**src/rtl/uart_pkg.sv**
```systemverilog
// Shared UART types, oversampling constant and baud divisor helper.
package uart_pkg;

    typedef enum logic [1:0] {
        NONE = 2'd0,
        ODD  = 2'd1,
        EVEN = 2'd2
    } parity_e;

    typedef enum logic [2:0] {
        TX_IDLE,
        TX_START,
        TX_DATA,
        TX_PARITY,
        TX_STOP
    } tx_state_e;

    typedef enum logic [2:0] {
        RX_IDLE,
        RX_START,
        RX_DATA,
        RX_PARITY,
        RX_STOP
    } rx_state_e;

    localparam int OVERSAMPLE = 16;

    function automatic int calc_div(input int clock, input int baud);
        return (baud > 0) ? clock / baud : 0;
    endfunction

endpackage

```
**src/rtl/uart_tick_gen.sv**
```systemverilog
// Free-running divider: tick_o is high for one cycle every DIV clocks; clr_i restarts the count.
// Tick is decoded straight from the count, no backpressure.
module uart_tick_gen #(
    parameter int DIV = 1
) (
    input  logic clk,
    input  logic reset,
    input  logic clr_i,
    output logic tick_o
);

    localparam int            CW   = (DIV > 1) ? $clog2(DIV) : 1;
    localparam logic [CW-1:0] LAST = CW'(DIV - 1);

    logic [CW-1:0] cnt_q;
    logic [CW-1:0] cnt_d;

    always_comb begin
        cnt_d = (cnt_q == LAST) ? '0 : cnt_q + CW'(1);
        if (clr_i) begin
            cnt_d = '0;
        end
    end

    always_ff @(posedge clk or posedge reset) begin
        if (reset) begin
            cnt_q <= '0;
        end else begin
            cnt_q <= cnt_d;
        end
    end

    assign tick_o = (cnt_q == LAST);

endmodule

```
**src/rtl/uart_n.sv**
```systemverilog
// Full-duplex UART: DATA_BITS data, optional parity, 1/2 stop bits, 16x oversampled receiver.
// txStart is a level request taken only when the transmitter is idle; the receiver has no backpressure.
module uart_n
    import uart_pkg::*;
#(
    parameter int CLOCK_RATE = 12000000,
    parameter int BAUD_RATE  = 9600,
    parameter int DATA_BITS  = 8,
    parameter int PARITY     = 0,
    parameter int STOP_BITS  = 1
) (
    input  logic                 clk,
    input  logic                 reset,
    input  logic                 rxEn,
    input  logic                 rxIn,
    output logic                 rxBusy,
    output logic                 rxDone,
    output logic                 rxErr,
    output logic                 rxParErr,
    output logic                 rxBreak,
    output logic [DATA_BITS-1:0] rxOut,
    input  logic                 txEn,
    input  logic                 txStart,
    input  logic [DATA_BITS-1:0] txIn,
    output logic                 txBusy,
    output logic                 txDone,
    output logic                 txOut
);

    localparam int         TX_DIV   = calc_div(CLOCK_RATE, BAUD_RATE);
    localparam int         RX_DIV   = calc_div(CLOCK_RATE, BAUD_RATE * OVERSAMPLE);
    localparam parity_e    PAR_MODE = parity_e'(PARITY[1:0]);
    localparam logic       PAR_ON   = (PAR_MODE != NONE);
    localparam logic       PAR_ODD  = (PAR_MODE == ODD);
    localparam logic [3:0] BIT_LAST = 4'(DATA_BITS - 1);
    localparam logic [3:0] OS_MID   = 4'(OVERSAMPLE / 2 - 1);
    localparam logic [3:0] OS_END   = 4'(OVERSAMPLE - 1);

    if (DATA_BITS < 5 || DATA_BITS > 9) begin : g_err_data_bits
        $error("uart_n: DATA_BITS must be in 5..9");
    end
    if (PARITY < 0 || PARITY > 2) begin : g_err_parity
        $error("uart_n: PARITY must be 0, 1 or 2");
    end
    if (STOP_BITS != 1 && STOP_BITS != 2) begin : g_err_stop_bits
        $error("uart_n: STOP_BITS must be 1 or 2");
    end
    if (RX_DIV < 1) begin : g_err_rx_div
        $error("uart_n: clock too slow for 16x oversampling at this baud rate");
    end

    // ---------------- transmitter ----------------
    tx_state_e            tx_state_q;
    logic [DATA_BITS-1:0] tx_shift_q;
    logic [3:0]           tx_bit_q;
    logic                 tx_stop_q;
    logic                 tx_par_q;
    logic                 tx_out_q;
    logic                 tx_busy_q;
    logic                 tx_done_q;
    logic                 tx_tick;

    uart_tick_gen #(.DIV(TX_DIV)) u_tx_tick (
        .clk    (clk),
        .reset  (reset),
        .clr_i  (tx_state_q == TX_IDLE),
        .tick_o (tx_tick)
    );

    always_ff @(posedge clk or posedge reset) begin
        if (reset) begin
            tx_state_q <= TX_IDLE;
            tx_shift_q <= '0;
            tx_bit_q   <= '0;
            tx_stop_q  <= 1'b0;
            tx_par_q   <= 1'b0;
            tx_out_q   <= 1'b1;
            tx_busy_q  <= 1'b0;
            tx_done_q  <= 1'b0;
        end else begin
            tx_done_q <= 1'b0;
            if (!txEn) begin
                tx_state_q <= TX_IDLE;
                tx_out_q   <= 1'b1;
                tx_busy_q  <= 1'b0;
            end else begin
                case (tx_state_q)
                    TX_IDLE: if (txStart) begin
                        tx_state_q <= TX_START;
                        tx_shift_q <= txIn;
                        tx_par_q   <= (^txIn) ^ PAR_ODD;
                        tx_out_q   <= 1'b0;
                        tx_busy_q  <= 1'b1;
                    end
                    TX_START: if (tx_tick) begin
                        tx_state_q <= TX_DATA;
                        tx_bit_q   <= '0;
                        tx_out_q   <= tx_shift_q[0];
                    end
                    TX_DATA: if (tx_tick) begin
                        if (tx_bit_q == BIT_LAST) begin
                            tx_state_q <= PAR_ON ? TX_PARITY : TX_STOP;
                            tx_out_q   <= PAR_ON ? tx_par_q : 1'b1;
                            tx_stop_q  <= 1'b0;
                        end else begin
                            tx_bit_q   <= tx_bit_q + 4'd1;
                            tx_shift_q <= tx_shift_q >> 1;
                            tx_out_q   <= tx_shift_q[1];
                        end
                    end
                    TX_PARITY: if (tx_tick) begin
                        tx_state_q <= TX_STOP;
                        tx_out_q   <= 1'b1;
                        tx_stop_q  <= 1'b0;
                    end
                    TX_STOP: if (tx_tick) begin
                        if (STOP_BITS == 1 || tx_stop_q) begin
                            tx_state_q <= TX_IDLE;
                            tx_busy_q  <= 1'b0;
                            tx_done_q  <= 1'b1;
                        end else begin
                            tx_stop_q <= 1'b1;
                        end
                    end
                    default: begin
                        tx_state_q <= TX_IDLE;
                        tx_out_q   <= 1'b1;
                        tx_busy_q  <= 1'b0;
                    end
                endcase
            end
        end
    end

    assign txOut  = tx_out_q;
    assign txBusy = tx_busy_q;
    assign txDone = tx_done_q;

    // ---------------- receiver ----------------
    logic                 sync1_q;
    logic                 sync2_q;
    rx_state_e            rx_state_q;
    logic [3:0]           os_cnt_q;
    logic [3:0]           rx_bit_q;
    logic [DATA_BITS-1:0] rx_shift_q;
    logic                 rx_par_q;
    logic                 rx_busy_q;
    logic                 rx_done_q;
    logic                 rx_err_q;
    logic                 rx_par_err_q;
    logic                 rx_brk_q;
    logic [DATA_BITS-1:0] rx_out_q;
    logic                 rx_tick;
    logic                 os_hit;
    logic                 rx_exp_par;

    uart_tick_gen #(.DIV((RX_DIV < 1) ? 1 : RX_DIV)) u_rx_tick (
        .clk    (clk),
        .reset  (reset),
        .clr_i  (!rxEn),
        .tick_o (rx_tick)
    );

    always_ff @(posedge clk or posedge reset) begin
        if (reset) begin
            sync1_q <= 1'b1;
            sync2_q <= 1'b1;
        end else begin
            sync1_q <= rxIn;
            sync2_q <= sync1_q;
        end
    end

    // Start bit is qualified at its middle; every later bit is sampled a full bit after that.
    assign os_hit     = (rx_state_q == RX_START) ? (os_cnt_q == OS_MID) : (os_cnt_q == OS_END);
    assign rx_exp_par = (^rx_shift_q) ^ PAR_ODD;

    always_ff @(posedge clk or posedge reset) begin
        if (reset) begin
            rx_state_q   <= RX_IDLE;
            os_cnt_q     <= '0;
            rx_bit_q     <= '0;
            rx_shift_q   <= '0;
            rx_par_q     <= 1'b0;
            rx_busy_q    <= 1'b0;
            rx_done_q    <= 1'b0;
            rx_err_q     <= 1'b0;
            rx_par_err_q <= 1'b0;
            rx_brk_q     <= 1'b0;
            rx_out_q     <= '0;
        end else begin
            rx_done_q <= 1'b0;
            if (!rxEn) begin
                rx_state_q <= RX_IDLE;
                rx_busy_q  <= 1'b0;
            end else if (rx_tick) begin
                if (rx_state_q != RX_IDLE) begin
                    os_cnt_q <= os_hit ? 4'd0 : os_cnt_q + 4'd1;
                end
                case (rx_state_q)
                    RX_IDLE: if (!sync2_q) begin
                        rx_state_q <= RX_START;
                        rx_busy_q  <= 1'b1;
                        os_cnt_q   <= '0;
                    end
                    RX_START: if (os_hit) begin
                        if (sync2_q) begin
                            rx_state_q <= RX_IDLE;
                            rx_busy_q  <= 1'b0;
                        end else begin
                            rx_state_q <= RX_DATA;
                            rx_bit_q   <= '0;
                        end
                    end
                    RX_DATA: if (os_hit) begin
                        rx_shift_q <= {sync2_q, rx_shift_q[DATA_BITS-1:1]};
                        if (rx_bit_q == BIT_LAST) begin
                            rx_state_q <= PAR_ON ? RX_PARITY : RX_STOP;
                        end else begin
                            rx_bit_q <= rx_bit_q + 4'd1;
                        end
                    end
                    RX_PARITY: if (os_hit) begin
                        rx_par_q   <= sync2_q;
                        rx_state_q <= RX_STOP;
                    end
                    RX_STOP: if (os_hit) begin
                        rx_state_q   <= RX_IDLE;
                        rx_busy_q    <= 1'b0;
                        rx_done_q    <= 1'b1;
                        rx_out_q     <= rx_shift_q;
                        rx_err_q     <= !sync2_q;
                        rx_par_err_q <= PAR_ON && (rx_par_q != rx_exp_par);
                        rx_brk_q     <= !sync2_q && (rx_shift_q == '0) && !(PAR_ON && rx_par_q);
                    end
                    default: begin
                        rx_state_q <= RX_IDLE;
                        rx_busy_q  <= 1'b0;
                    end
                endcase
            end
        end
    end

    assign rxBusy   = rx_busy_q;
    assign rxDone   = rx_done_q;
    assign rxErr    = rx_err_q;
    assign rxParErr = rx_par_err_q;
    assign rxBreak  = rx_brk_q;
    assign rxOut    = rx_out_q;

endmodule

```
**config.mk**
```make
export PLATFORM = asap7
export DESIGN_NAME = uart_n
export DESIGN_NICKNAME = d
export VERILOG_FILES = /design/src/rtl/uart_pkg.sv /design/src/rtl/uart_tick_gen.sv /design/src/rtl/uart_n.sv
export SDC_FILE = /design/constraint.sdc
export NUM_CORES = 1
export LEC_CHECK = 0
export ABC_AREA = 1
export BUFFER_PORTS_ARGS = -buffer_cell BUFx3_ASAP7_75t_R
export CAP_MARGIN = 0
export CORE_ASPECT_RATIO = 0.6
export CORE_MARGIN = 2
export CORE_UTILIZATION = 35
export CORNER = TC
export CTS_CLUSTER_SIZE = 16
export DETAILED_ROUTE_END_ITERATION = 16
export GPL_ROUTABILITY_DRIVEN = 0
export GPL_TIMING_DRIVEN = 0
export PLACE_DENSITY_LB_ADDON = 0.15
export SYNTH_ARGS = -nofsm -noshare
export SYNTH_HDL_FRONTEND = slang
export SYNTH_SLANG_ARGS = --single-unit
export TNS_END_PERCENT = 5
```
**constraint.sdc**
```tcl
# times in ps, capacitances in fF
create_clock -name clk -period 345 [get_ports clk]
set_input_delay 17.25 -clock clk [delete_from_list [all_inputs] [get_ports clk]]
set_output_delay 17.25 -clock clk [all_outputs]
set_load 10 [all_outputs]
```
==> results of run 1 <==
## registers in the layout, indices dropped and copies added (netlist names), 4 cells and up
name,cells
rx_shift_q,8
tx_bit_q,4
rx_bit_q,4
rxOut,8
u_tx_tick.cnt_q,11
u_rx_tick.cnt_q,7
tx_shift_q,8
os_cnt_q,4
## layout make-up
type / count / area, µm²
clock inverter: 4 / 0.335
inverter: 83 / 3.76
tap: 76 / 2.22
sequential: 69 / 26.2
clock buffer: 12 / 1.50
timing repair buffer: 53 / 4.77
fill: 916 / 103
tie: 70 / 3.06
multi-input combinational: 319 / 33.6
buffer: 13 / 1.49
## repair_timing
item / CTS / global route
endpoints found under the setup margin: 0 / 0
endpoints found under the hold margin: 28 / 0
setup buffers: 0 / 0
hold buffers: 23 / 0
## per-layer routing
layer,GRT usage,up-vias
M2,0.132,2419
M7,0,-
M3,0.0825,150
M4,0.0174,34
M1,-,1720
M5,0.0138,0
M6,0,0
## through the flow
step	cells	hold slack (ps)	utilization	power, µW	instance area [µm²]
after floorplan	554	6.87	-	517	68.0
after global placement	658	21.5	0.404	558	72.7
after detailed placement	660	21.5	0.407	563	73.4
after CTS	699	0.0976	0.427	746	76.9
after global routing	699	0.844	0.427	774	76.9
final	699	3.75	0.427	739	76.9
## placed cells by master, fill, tap and decap left out, types with 4 or more instances in the layout
cell type | Yosys | routed
INVx1 | 77 | 76
DFFASRHQNx1 | 69 | 69
TIEHIx1 | 1 | 69
NAND2x1 | 68 | 68
NOR2x1 | 50 | 50
OAI21x1 | 45 | 45
BUFx2 | 8 | 31
BUFx3 | 1 | 29
AO21x1 | 28 | 28
AND3x1 | 21 | 21
NAND2x2 | 20 | 20
AOI21x1 | 16 | 16
AND2x2 | 15 | 15
NAND3x1 | 12 | 12
OA21x2 | 12 | 12
NOR2x2 | 9 | 9
BUFx4 | 0 | 9
OR3x1 | 6 | 6
INVx2 | 4 | 5
INVx3 | 2 | 4
## worst max-delay path, stage by stage (launching register included)
cell	delay, ps
DFFASRHQNx1	79
INVx2	26
AND3x1	41
INVx1	16
AOI21x1	20
NOR2x1	40
INVx3	26
NOR2x1	18
AOI21x1	13
## how the worst max path moves through the flow
| stage | cells after the start | slack, ps | endpoint | from |
|---|---|---|---|---|
| 4_1_cts | 8 | 48 | tx_bit_q[3] | tx_state_q[0] |
| 3_5_place_dp | 8 | 49 | tx_bit_q[3] | tx_state_q[0] |
| 6_report | 8 | 43 | tx_bit_q[3] | tx_state_q[0] |
| 2_1_floorplan | 1 | 60 | sync1_q | reset |
| 3_3_place_gp | 2 | -51 | sync2_q | reset |
| 5_1_grt | 8 | 30 | tx_bit_q[3] | tx_state_q[0] |
## kinds of logic after synthesis
group / count (synthesis)
xor+xnor: 2
simple gates: 212
other cells: 2
flops: 69
buf+inv: 96
compound gates: 105
## where the power goes
group | switching [µW] | internal, µW | leakage [µW]
combinational | 213 | 109 | 0.0464
clock | 91.4 | 86.1 | 0.00231
sequential | 27.6 | 211 | 0.0113
==> metrics.md, run 1 <==
| Metric | Value |
|---|---|
| Area grow syn2layout | 18.1% |
| Die Width | 21.6 µm |
| Vias | approximately 4,300 |
| Detailed Route WL | approximately 1.2 mm |
| Seq/Total Area, Yosys | 0.402 |
| Full die area | approximately 310 µm² |
| Top layer in use | M5 |
| WP data arrival | 345 ps |
| Die height | 14.6 µm |
| Initial cell density of the core | 0.361 |
| Hold Path Class | in2reg |
| CTS resizes | 0 |
| Adder-cell area share of the yosys netlist | 0 |
| Largest family of logic cells by synthesized area | simple AND/OR/NAND/NOR gates |
| Worst setup EP type | flip-flop |
| Netlist Area Pre-Place | between 60 and 70 µm² |
| Wire length per cell | 1.75 µm |
| Yosys reg bits | 69 |
| GRT Residual Overflow | 0 |
| Synth area leader | DFFASRHQNx1 |
| Clock sink count | just under 70 |
| Top-area cell type share of the netlist area | 0.402 |
| Simple logic cell fraction of the synthesized area | 0.336 |
| Fin Setup TNS | 0 ps |
| Commonest cells in the netlist | 77 x INVx1, 69 x DFFASRHQNx1, 68 x NAND2x1 |
| Req. time, crit path | between 300 and 400 ps |
| Number of global-route vias before repair | roughly 4,100 |
| Max frequency | 3.32 GHz |
| I/O pins | 30 |
| Max_cap viols | 0 |
| Compound-Gate Fraction of Synth Area | 0.176 |
| DRT Pass-1 Iters | 4 |
| TritonCTS Buffers | 9 |
| Hold path start | txEn |
| Rows | 38 |
| Reg2Reg Depth | 8 |
| Pwr/cell area | between 9000 and 10,000 mW/mm² |
| YS warnings | 1 |
| Max-slew headroom | 0.746 |
| RSZ-0062 raised after global routing | false |
| Top area cells in the synthesized netlist | DFFASRHQNx1 40%, NAND2x1 9.1%, OAI21x1 8.1% |
| I/O Buffers | 28 |
| CP max FO | 5 |
| Setup ws final | 43.3 ps |
| Total Routing Usage GR | 0.0498 |
| M4 WL | about 76 µm |
| Hold Path End | txOut |
| Reg-to-Reg End | tx_bit_q[3] |
| Worst R2R Setup Slack | about 43 ps |
| Most common cell in the netlist | INVx1 |
| Slew of the pin with the lowest slew margin | roughly 81 ps |
| Reg clk slew, reported paths | approximately 23 ps |
| FF-to-FF Start | tx_state_q[0] |
| Slew Limit Fails | 0 |
| Syn avg cell area | roughly 0.13 µm² |
| DRC | 0 |
| Largest net degree at the start of global routing | 30 |
| M2 Wirelength | between 500 and 600 µm |
| Final Hold Vio Count | 0 |
| Worst skew pair latency | 64 ps |
| Post-route ant nets | 0 |
| Most used DFF post-synth | DFFASRHQNx1 |
| Dpl hpwl | roughly 940 µm |
| Post-synth ARST share | 1.00 |
| Worst setup path class | reg2reg |
| Antenna cells | 0 |
| Final period util | 0.874 |
| Cell count after synthesis | a little under 500 |
| First-pass GRT wire length | 2.02 mm |
| Fraction of layout cells with a size suffix above 1 | 0.241 |
| Type of origin of the critical path | flip-flop |
| Status | finished, final reports clean |
| Vias per inst | 6.18 |
| CTS Buffer Depth | 2 |
| Core ar. | roughly 180 µm² |
| Final setup vio count | 0 |
| Clock Root Buffer | BUFx4 |
| XOR/XNOR Fraction of Synth Area | 0.00493 |
| Netlist cell types | 32 |
| Fin crit period | between 300 and 400 ps |
| Min-Delay Path Depth | 5 |
| Lkg Pwr | about 0.06 µW |
| CTS tree | done |
| Clock Skew | roughly 4.9 ps |
| M3 WL | between 500 and 600 µm |
| Total Nets Final | 632 |
| Count of H-tree levels built during CTS | 3 |
| Detailed Route Iter0 Violations | 99 |
| DP Worst Slack | ~50 ps |
| Worst vdd ir | approximately 2.4 mV |
Note: power is estimated with default switching activity, not from simulation.
==> inputs of run 2 (changes only) <==
CELL_PAD_IN_SITES_DETAIL_PLACEMENT = 2   (was unset)
CELL_PAD_IN_SITES_GLOBAL_PLACEMENT = 2   (was unset)
==> run 2 against run 1 <==
Power grew 2.3%. Largest cell class unchanged. Sequential share of layout area shrank 0.097 points. Via count grew 2.7%. Critical endpoint unchanged. Final cell count grew 0.14%. Setup slack lost 5.6 ps. Register-to-register slack lost 6 ps. Die area is the same. Cell area grew 0.28%. Clock-buffer cell count grew 1. Flip-flop and latch count is the same. First-iteration DRC count shrank 8.1%.
==> metrics.md, run 2 (same netlist as run 1, synthesis figures left out) <==
| Metric | Value |
|---|---|
| Fin Setup TNS | 0 ps (unchanged) |
| Reg clk slew, reported paths | 24 ps (was 23 ps) |
| Worst R2R Setup Slack | 38 ps (was 43 ps) |
| Final Hold Vio Count | 0 (unchanged) |
| Largest net degree at the start of global routing | 29 (was 30) |
| Final period util | 0.891 (was 0.874) |
| I/O Buffers | 28 (unchanged) |
| Most flop-heavy register | u_tx_tick.cnt_q (unchanged) |
| M2 Wirelength | 676 µm (was 598 µm) |
| Max-slew headroom | 0.739 (was 0.746) |
| Die Width | 21.6 µm (unchanged) |
| Detailed Route Iter0 Violations | 91 (was 99) |
| RSZ-0062 raised after global routing | false (unchanged) |
| Total power | 755 µW (was 739 µW) |
| Area occupied by multi-input gates | 33.6 µm² (unchanged) |
| Clock Skew | 4.71 ps (was 4.93 ps) |
| Lkg Pwr | 0.0604 µW (was 0.0600 µW) |
| CTS resizes | 0 (unchanged) |
| Post-route ant nets | 0 (unchanged) |
| Register Area | 26.2 µm² (unchanged) |
| Detailed Route WL | 1.40 mm (was 1.22 mm) |
| DRT Pass-1 Iters | 2 (was 4) |
| Fill count | 1,155 (was 916) |
| Worst skew pair latency | 65 ps (was 64 ps) |
| Max FFs per register | 11 (unchanged) |
| Total Routing Usage GR | 0.0566 (was 0.0498) |
| WP data arrival | 352 ps (was 345 ps) |
| Fraction of layout cells with a size suffix above 1 | 0.242 (was 0.241) |
| Max frequency | 3.25 GHz (was 3.32 GHz) |
| Reg-to-Reg End | tx_bit_q[3] (unchanged) |
| Setup ws final | 37.7 ps (was 43.3 ps) |
| Req. time, crit path | 390 ps (was 389 ps) |
| FF-to-FF Start | tx_state_q[0] (unchanged) |
| Wire length per cell | 2.00 µm (was 1.75 µm) |
| Reg2Reg Depth | 8 (unchanged) |
| CTS Buffer Depth | 2 (unchanged) |
| Area grow syn2layout | 18.5% (was 18.1%) |
| Full die area | 315 µm² (unchanged) |
| Vias per inst | 6.34 (was 6.18) |
| Clock Root Buffer | BUFx4 (unchanged) |
| Number of global-route vias before repair | 4,417 (was 4,072) |
| Clock sink count | 69 (unchanged) |
| Worst vdd ir | 2.30 mV (was 2.44 mV) |
| Status | finished, final reports clean (unchanged) |
| Worst setup path class | reg2reg (unchanged) |
| Die height | 14.6 µm (unchanged) |
| Slew Limit Fails | 0 (unchanged) |
| Dpl hpwl | 1.08 mm (was 936 µm) |
| Final cell utilization of the core | 0.428 (was 0.427) |
| CP max FO | 5 (unchanged) |
| Count of H-tree levels built during CTS | 3 (unchanged) |
| Core ar. | 180 µm² (unchanged) |
| TritonCTS Buffers | 9 (unchanged) |
| Commonest non-fill, non-tap cell in the layout | INVx1 (unchanged) |
| First-pass GRT wire length | 2.29 mm (was 2.02 mm) |
| Slew of the pin with the lowest slew margin | 83.6 ps (was 81.2 ps) |
| Worst setup EP type | flip-flop (unchanged) |
| Fin crit period | 307 ps (was 302 ps) |
| Hold Path Class | in2reg (unchanged) |
| Post-CTS Setup Inserts | 0 (unchanged) |
| Type of origin of the critical path | flip-flop (unchanged) |
| Initial cell density of the core | 0.361 (unchanged) |
| I/O pins | 30 (unchanged) |
| CTS tree | done (unchanged) |
| Pwr/cell area | 9800 mW/mm² (was 9610 mW/mm²) |
| Antenna cells | 0 (unchanged) |
| Min Hold Slack | 3.72 ps (was 3.75 ps) |
| M4 WL | 67 µm (was 76 µm) |
| Final setup vio count | 0 (unchanged) |
| Total Nets Final | 633 (was 632) |
| Max_cap viols | 0 (unchanged) |
| Crit path capture | tx_bit_q[3] (unchanged) |
| DP Worst Slack | 39.7 ps (was 48.6 ps) |
| DRC | 0 (unchanged) |
| Rows | 38 (unchanged) |
| M3 WL | 620 µm (was 511 µm) |
| Vias | 4,441 (was 4,323) |
| Critical path origin | tx_state_q[0] (unchanged) |
| GRT Residual Overflow | 0 (unchanged) |
| Commonest non-fill, non-tap cells in the layout | 76 x INVx1, 69 x DFFASRHQNx1, 69 x TIEHIx1 (unchanged) |
==> run 2: changes by cell type in the layout (fill, tap and decap cells not counted), sizes merged <==
cell,before,now
BUF,78,80
INV,87,86
==> run 2: area by class of cell <==
class                           instances  area share
Multi-Input combinational cell        319       0.436
Sequential cell                        69       0.339
Timing Repair Buffer                   54      0.0628
Inverter                               83      0.0488
Tie cell                               70      0.0397
Tap cell                               76      0.0287
Clock buffer                           13      0.0221
Buffer                                 13      0.0193
Clock inverter                          3     0.00359
==> run 2: critical path, cell delays in order, from the launching register on <==
cell and delay (ps):
DFFASRHQNx1 82, INVx2 27, AND3x1 41, INVx1 16, AOI21x1 20, NOR2x1 40, INVx3 26, NOR2x1 18
AOI21x1 13
==> run 2: worst min path at each step <==
stage	depth (start not counted)	endpoint	start	slack [ps]
floorplan	0	sync1_q	rxIn	7
global placement	1	sync1_q	rxIn	21
detailed placement	1	sync1_q	rxIn	22
CTS	5	txOut	txEn	2
global route	5	txOut	txEn	2
finish	5	txOut	txEn	4
==> run 2: power breakdown <==
group | leakage (µW) | switching [µW] | internal [µW]
Clock | 0.00257 | 92.5 | 97.4
Combinational | 0.0465 | 216 | 109
Sequential | 0.0113 | 28.4 | 211
Total | 0.0604 | 337 | 418
==> run 2: stage by stage <==
| stage | cell area (µm²) | cells |
|---|---|---|
| final | 77.1 | 700 |
| after floorplan | 68.0 | 554 |
| after detailed placement | 73.4 | 660 |
| after global placement | 72.7 | 658 |
| after global routing | 77.1 | 700 |
| after CTS | 77.1 | 700 |
==> run 2: what timing repair did <==
action                                  4_1_cts  5_1_grt
endpoints found under the setup margin        0        0
hold endpoints to repair                     31        0
hold buffers                                 24        0
==> run 2: metal layers <==
layer / up-vias / share of wire / GRT usage
M1: 1722 / - / -
M2: 2566 / 0.48 / 0.143
M3: 120 / 0.44 / 0.101
M4: 33 / 0.048 / 0.0189
M5: 0 / 0.024 / 0.0140
M6: 0 / 0 / 0
M7: - / 0 / 0
==> inputs of run 3 (changes only) <==
GPL_ROUTABILITY_DRIVEN = unset   (was 0)
SYNTH_HIERARCHICAL = 1   (was unset)
SYNTH_MINIMUM_KEEP_SIZE = 0   (was unset)
==> run 3 against run 2 <==
Global-route usage down 0.52 points. Clock power down 13%. Final cell count down 9.7%.
==> metrics.md, run 3 <==
| Metric | Value |
|---|---|
| Top area cells in the synthesized netlist | DFFASRHQNx1 44%, NOR2x1 8.7%, INVx1 5.0% (was DFFASRHQNx1 40%, NAND2x1 9.1%, OAI21x1 8.1%) |
| Yosys reg bits | 69 (unchanged) |
| Vias | 3,899 (was 4,441) |
| Area occupied by multi-input gates | 27.8 µm² (was 33.6 µm²) |
| Critical path cell sequence | NAND3x1, NOR2x1, AND2x2, INVx1, NOR2x2, NAND2x2, BUFx12f, AO21x2 (was INVx2, AND3x1, INVx1, AOI21x1, NOR2x1, INVx3, NOR2x1, AOI21x1) |
| Post-route ant nets | 0 (unchanged) |
| Critical path origin | u_rx_tick/cnt_q[1] (was tx_state_q[0]) |
| Register Area | 26.2 µm² (unchanged) |
| Critical path's top delay family | simple AND/OR/NAND/NOR gates (unchanged) |
| M4 WL | 70 µm (was 67 µm) |
| Reg clk slew, reported paths | 25 ps (was 24 ps) |
| Max FFs per register | 11 (unchanged) |
| Lkg Pwr | 0.0541 µW (was 0.0604 µW) |
| Die height | 14.1 µm (was 14.6 µm) |
| Worst setup path class | reg2reg (unchanged) |
| Final period util | 0.955 (was 0.891) |
| Critical-path top delay cell | DFFASRHQNx1 (unchanged) |
| Final cell utilization of the core | 0.432 (was 0.428) |
| Largest net degree at the start of global routing | 31 (was 29) |
| Biggest cell delay along the critical path | 85 ps (was 82 ps) |
| GPL Wtd Cong | about 0.54 |
| Wire length per cell | 1.88 µm (was 2.00 µm) |
| Full die area | 292 µm² (was 315 µm²) |
| Netlist Area Pre-Place | 59.1 µm² (was 65.1 µm²) |
| Worst R2R Setup Slack | 16 ps (was 38 ps) |
| Area grow syn2layout | 18.8% (was 18.5%) |
| Clock Skew | 4.68 ps (was 4.71 ps) |
| FF-to-FF Start | u_rx_tick/cnt_q[1] (was tx_state_q[0]) |
| Clock power share | 0.360 (was 0.251) |
| Crit path capture | rx_shift_q[4] (was tx_bit_q[3]) |
| Commonest cells in the netlist | 69 x DFFASRHQNx1, 67 x INVx1, 59 x NOR2x1 (was 77 x INVx1, 69 x DFFASRHQNx1, 68 x NAND2x1) |
| First-pass GRT wire length | 1.95 mm (was 2.29 mm) |
| Max_cap viols | 0 (unchanged) |
| CP max FO | 10 (was 5) |
| Int Pwr | 292 µW (was 418 µW) |
| Syn avg cell area | 0.138 µm² (was 0.134 µm²) |
| Slew Limit Fails | 0 (unchanged) |
| Min Hold Slack | 5.48 ps (was 3.72 ps) |
| Core ar. | 162 µm² (was 180 µm²) |
| Fin crit period | 329 ps (was 307 ps) |
| Fraction of layout cells with a size suffix above 1 | 0.286 (was 0.242) |
| TritonCTS Buffers | 9 (unchanged) |
| Total Nets Final | 570 (was 633) |
| I/O Buffers | 28 (unchanged) |
| Max frequency | 3.04 GHz (was 3.25 GHz) |
| M2 Wirelength | 568 µm (was 676 µm) |
| Detailed Route WL | 1.19 mm (was 1.40 mm) |
| Clock sink count | 69 (unchanged) |
| Detailed Route Iter0 Violations | 111 (was 91) |
| Hold Path Class | in2reg (unchanged) |
| I/O pins | 30 (unchanged) |
| CTS resizes | 0 (unchanged) |
| Final Hold Vio Count | 0 (unchanged) |
| Switch share | 0.367 (was 0.446) |
| Number of global-route vias before repair | 3,822 (was 4,417) |
| RSZ-0062 raised after global routing | false (unchanged) |
| Cell count after synthesis | 428 (was 486) |
| Total Routing Usage GR | 0.0514 (was 0.0566) |
| DRC | 0 (unchanged) |
| Worst setup EP type | flip-flop (unchanged) |
| Final setup vio count | 0 (unchanged) |
| Switch Pwr | 169 µW (was 337 µW) |
| Vias per inst | 6.17 (was 6.34) |
| Most used DFF post-synth | DFFASRHQNx1 (unchanged) |
| GRT Residual Overflow | 0 (unchanged) |
| CP bufs+invs | 2 (was 3) |
| Top-area cell type share of the netlist area | 0.443 (was 0.402) |
| Worst skew pair latency | 64 ps (was 65 ps) |
| Most common cell in the netlist | DFFASRHQNx1 (was INVx1) |
| Max-slew headroom | 0.643 (was 0.739) |
| Post-synth ARST share | 1.00 (unchanged) |
| Worst vdd ir | 2.72 mV (was 2.30 mV) |
| Status | finished, final reports clean (unchanged) |
| Fin Setup TNS | 0 ps (unchanged) |
| WP data arrival | 375 ps (was 352 ps) |
| M3 WL | 526 µm (was 620 µm) |
| Slew of the pin with the lowest slew margin | 114 ps (was 83.6 ps) |
| Reg2Reg Depth | 8 (unchanged) |
| DRT Pass-1 Iters | 2 (unchanged) |
| DP Worst Slack | 18.7 ps (was 39.7 ps) |
| Die Width | 20.8 µm (was 21.6 µm) |
| CTS Buffer Depth | 2 (unchanged) |
| Logic pwr share | 0.228 (was 0.431) |
| Most flop-heavy register | u_tx_tick/cnt_q (was u_tx_tick.cnt_q) |
| YS warnings | 34 (was 1) |
| Clock Root Buffer | BUFx4 (unchanged) |
| Dpl hpwl | 908 µm (was 1.08 mm) |
| Fill count | 1,028 (was 1,155) |
| Reg-to-Reg End | rx_shift_q[4] (was tx_bit_q[3]) |
| Netlist cell types | 37 (was 32) |
| Sequential share of power | 0.411 (was 0.318) |
| Seq/Total Area, Yosys | 0.443 (was 0.402) |
| Count of H-tree levels built during CTS | 3 (unchanged) |
| Synth area leader | DFFASRHQNx1 (unchanged) |
| Type of origin of the critical path | flip-flop (unchanged) |
| Pwr/cell area | 6570 mW/mm² (was 9800 mW/mm²) |
| Antenna cells | 0 (unchanged) |
| CP Depth | 8 (unchanged) |
| Rows | 36 (was 38) |
| Req. time, crit path | 391 ps (was 390 ps) |
| Initial cell density of the core | 0.364 (was 0.361) |
| CTS tree | done (unchanged) |
| Commonest non-fill, non-tap cells in the layout | 69 x DFFASRHQNx1, 69 x TIEHIx1, 66 x INVx1 (was 76 x INVx1, 69 x DFFASRHQNx1, 69 x TIEHIx1) |
| Setup ws final | 15.6 ps (was 37.7 ps) |
## run 3: cell types whose count changed in the layout (fill, tap and decap cells not counted), sizes merged, moves of 3 or more
cell / before / now
OA21: 12 / 15
OAI21: 45 / 19
INV: 86 / 81
OR2: 0 / 4
NAND3: 14 / 5
AND2: 15 / 12
AO21: 28 / 42
BUF: 80 / 71
NAND2: 88 / 40
NOR2: 59 / 70
OR3: 6 / 9
## run 3: worst register-to-register path, stage delays in order, from the launching register on
cell and delay, ps:
DFFASRHQNx1 85, NAND3x1 39, NOR2x1 23, AND2x2 31, INVx1 27, NOR2x2 21, NAND2x2 33, BUFx12f 33
AO21x2 22
## run 3: power groups by stage
stage,clock network (µW),logic [µW],registers [µW]
after floorplan,0,85.4,193
after global placement,0,98.3,195
after detailed placement,0,101,195
after CTS,172,105,190
after global routing,178,112,191
final,166,105,190
## run 3: worst min-delay path by stage
stage	start	endpoint	slack, ps	cells after the start
5_1_grt	txIn[3]	tx_shift_q[3]	3	4
3_5_place_dp	rxIn	sync1_q	21	1
6_report	txIn[3]	tx_shift_q[3]	5	4
3_3_place_gp	rxIn	sync1_q	21	1
4_1_cts	txIn[0]	tx_shift_q[0]	3	4
2_1_floorplan	rxIn	sync1_q	7	0
## run 3: kinds of logic after synthesis
family / Yosys count / synth area share
DFF: 69 / 0.443
buffers and inverters: 86 / 0.0832
other: 4 / 0.00296
AOI/OAI and AO/OA: 98 / 0.175
and+or+nand+nor: 166 / 0.282
xor gates and xnor gates: 5 / 0.0138
## run 3: layout make-up
type / count / area share
Sequential cell: 69 / 0.373
Buffer: 9 / 0.0193
Timing Repair Buffer: 51 / 0.0628
Clock inverter: 4 / 0.00540
Clock buffer: 11 / 0.0185
Tap cell: 72 / 0.0299
Multi-Input combinational cell: 269 / 0.397
Inverter: 77 / 0.0509
Tie cell: 70 / 0.0436
## run 3: what timing repair did
item,CTS,global route
hold endpoints to repair,56,0
setup buffers,0,2
hold buffers,20,0
setup endpoints to repair,0,2
## run 3: stage by stage
stage               cell area (µm²)  cells  power (µW)
floorplan                      62.0    494         279
global placement               66.5    594         294
detailed placement             66.8    595         296
CTS                            70.0    630         467
global route                   70.1    632         481
finish                         70.1    632         461
## run 3: layer usage
layer,track usage,part of all wire
M7,0,0
M6,0,0
M4,0.0196,0.059
M3,0.0934,0.44
M2,0.128,0.48
M5,0.0102,0.019
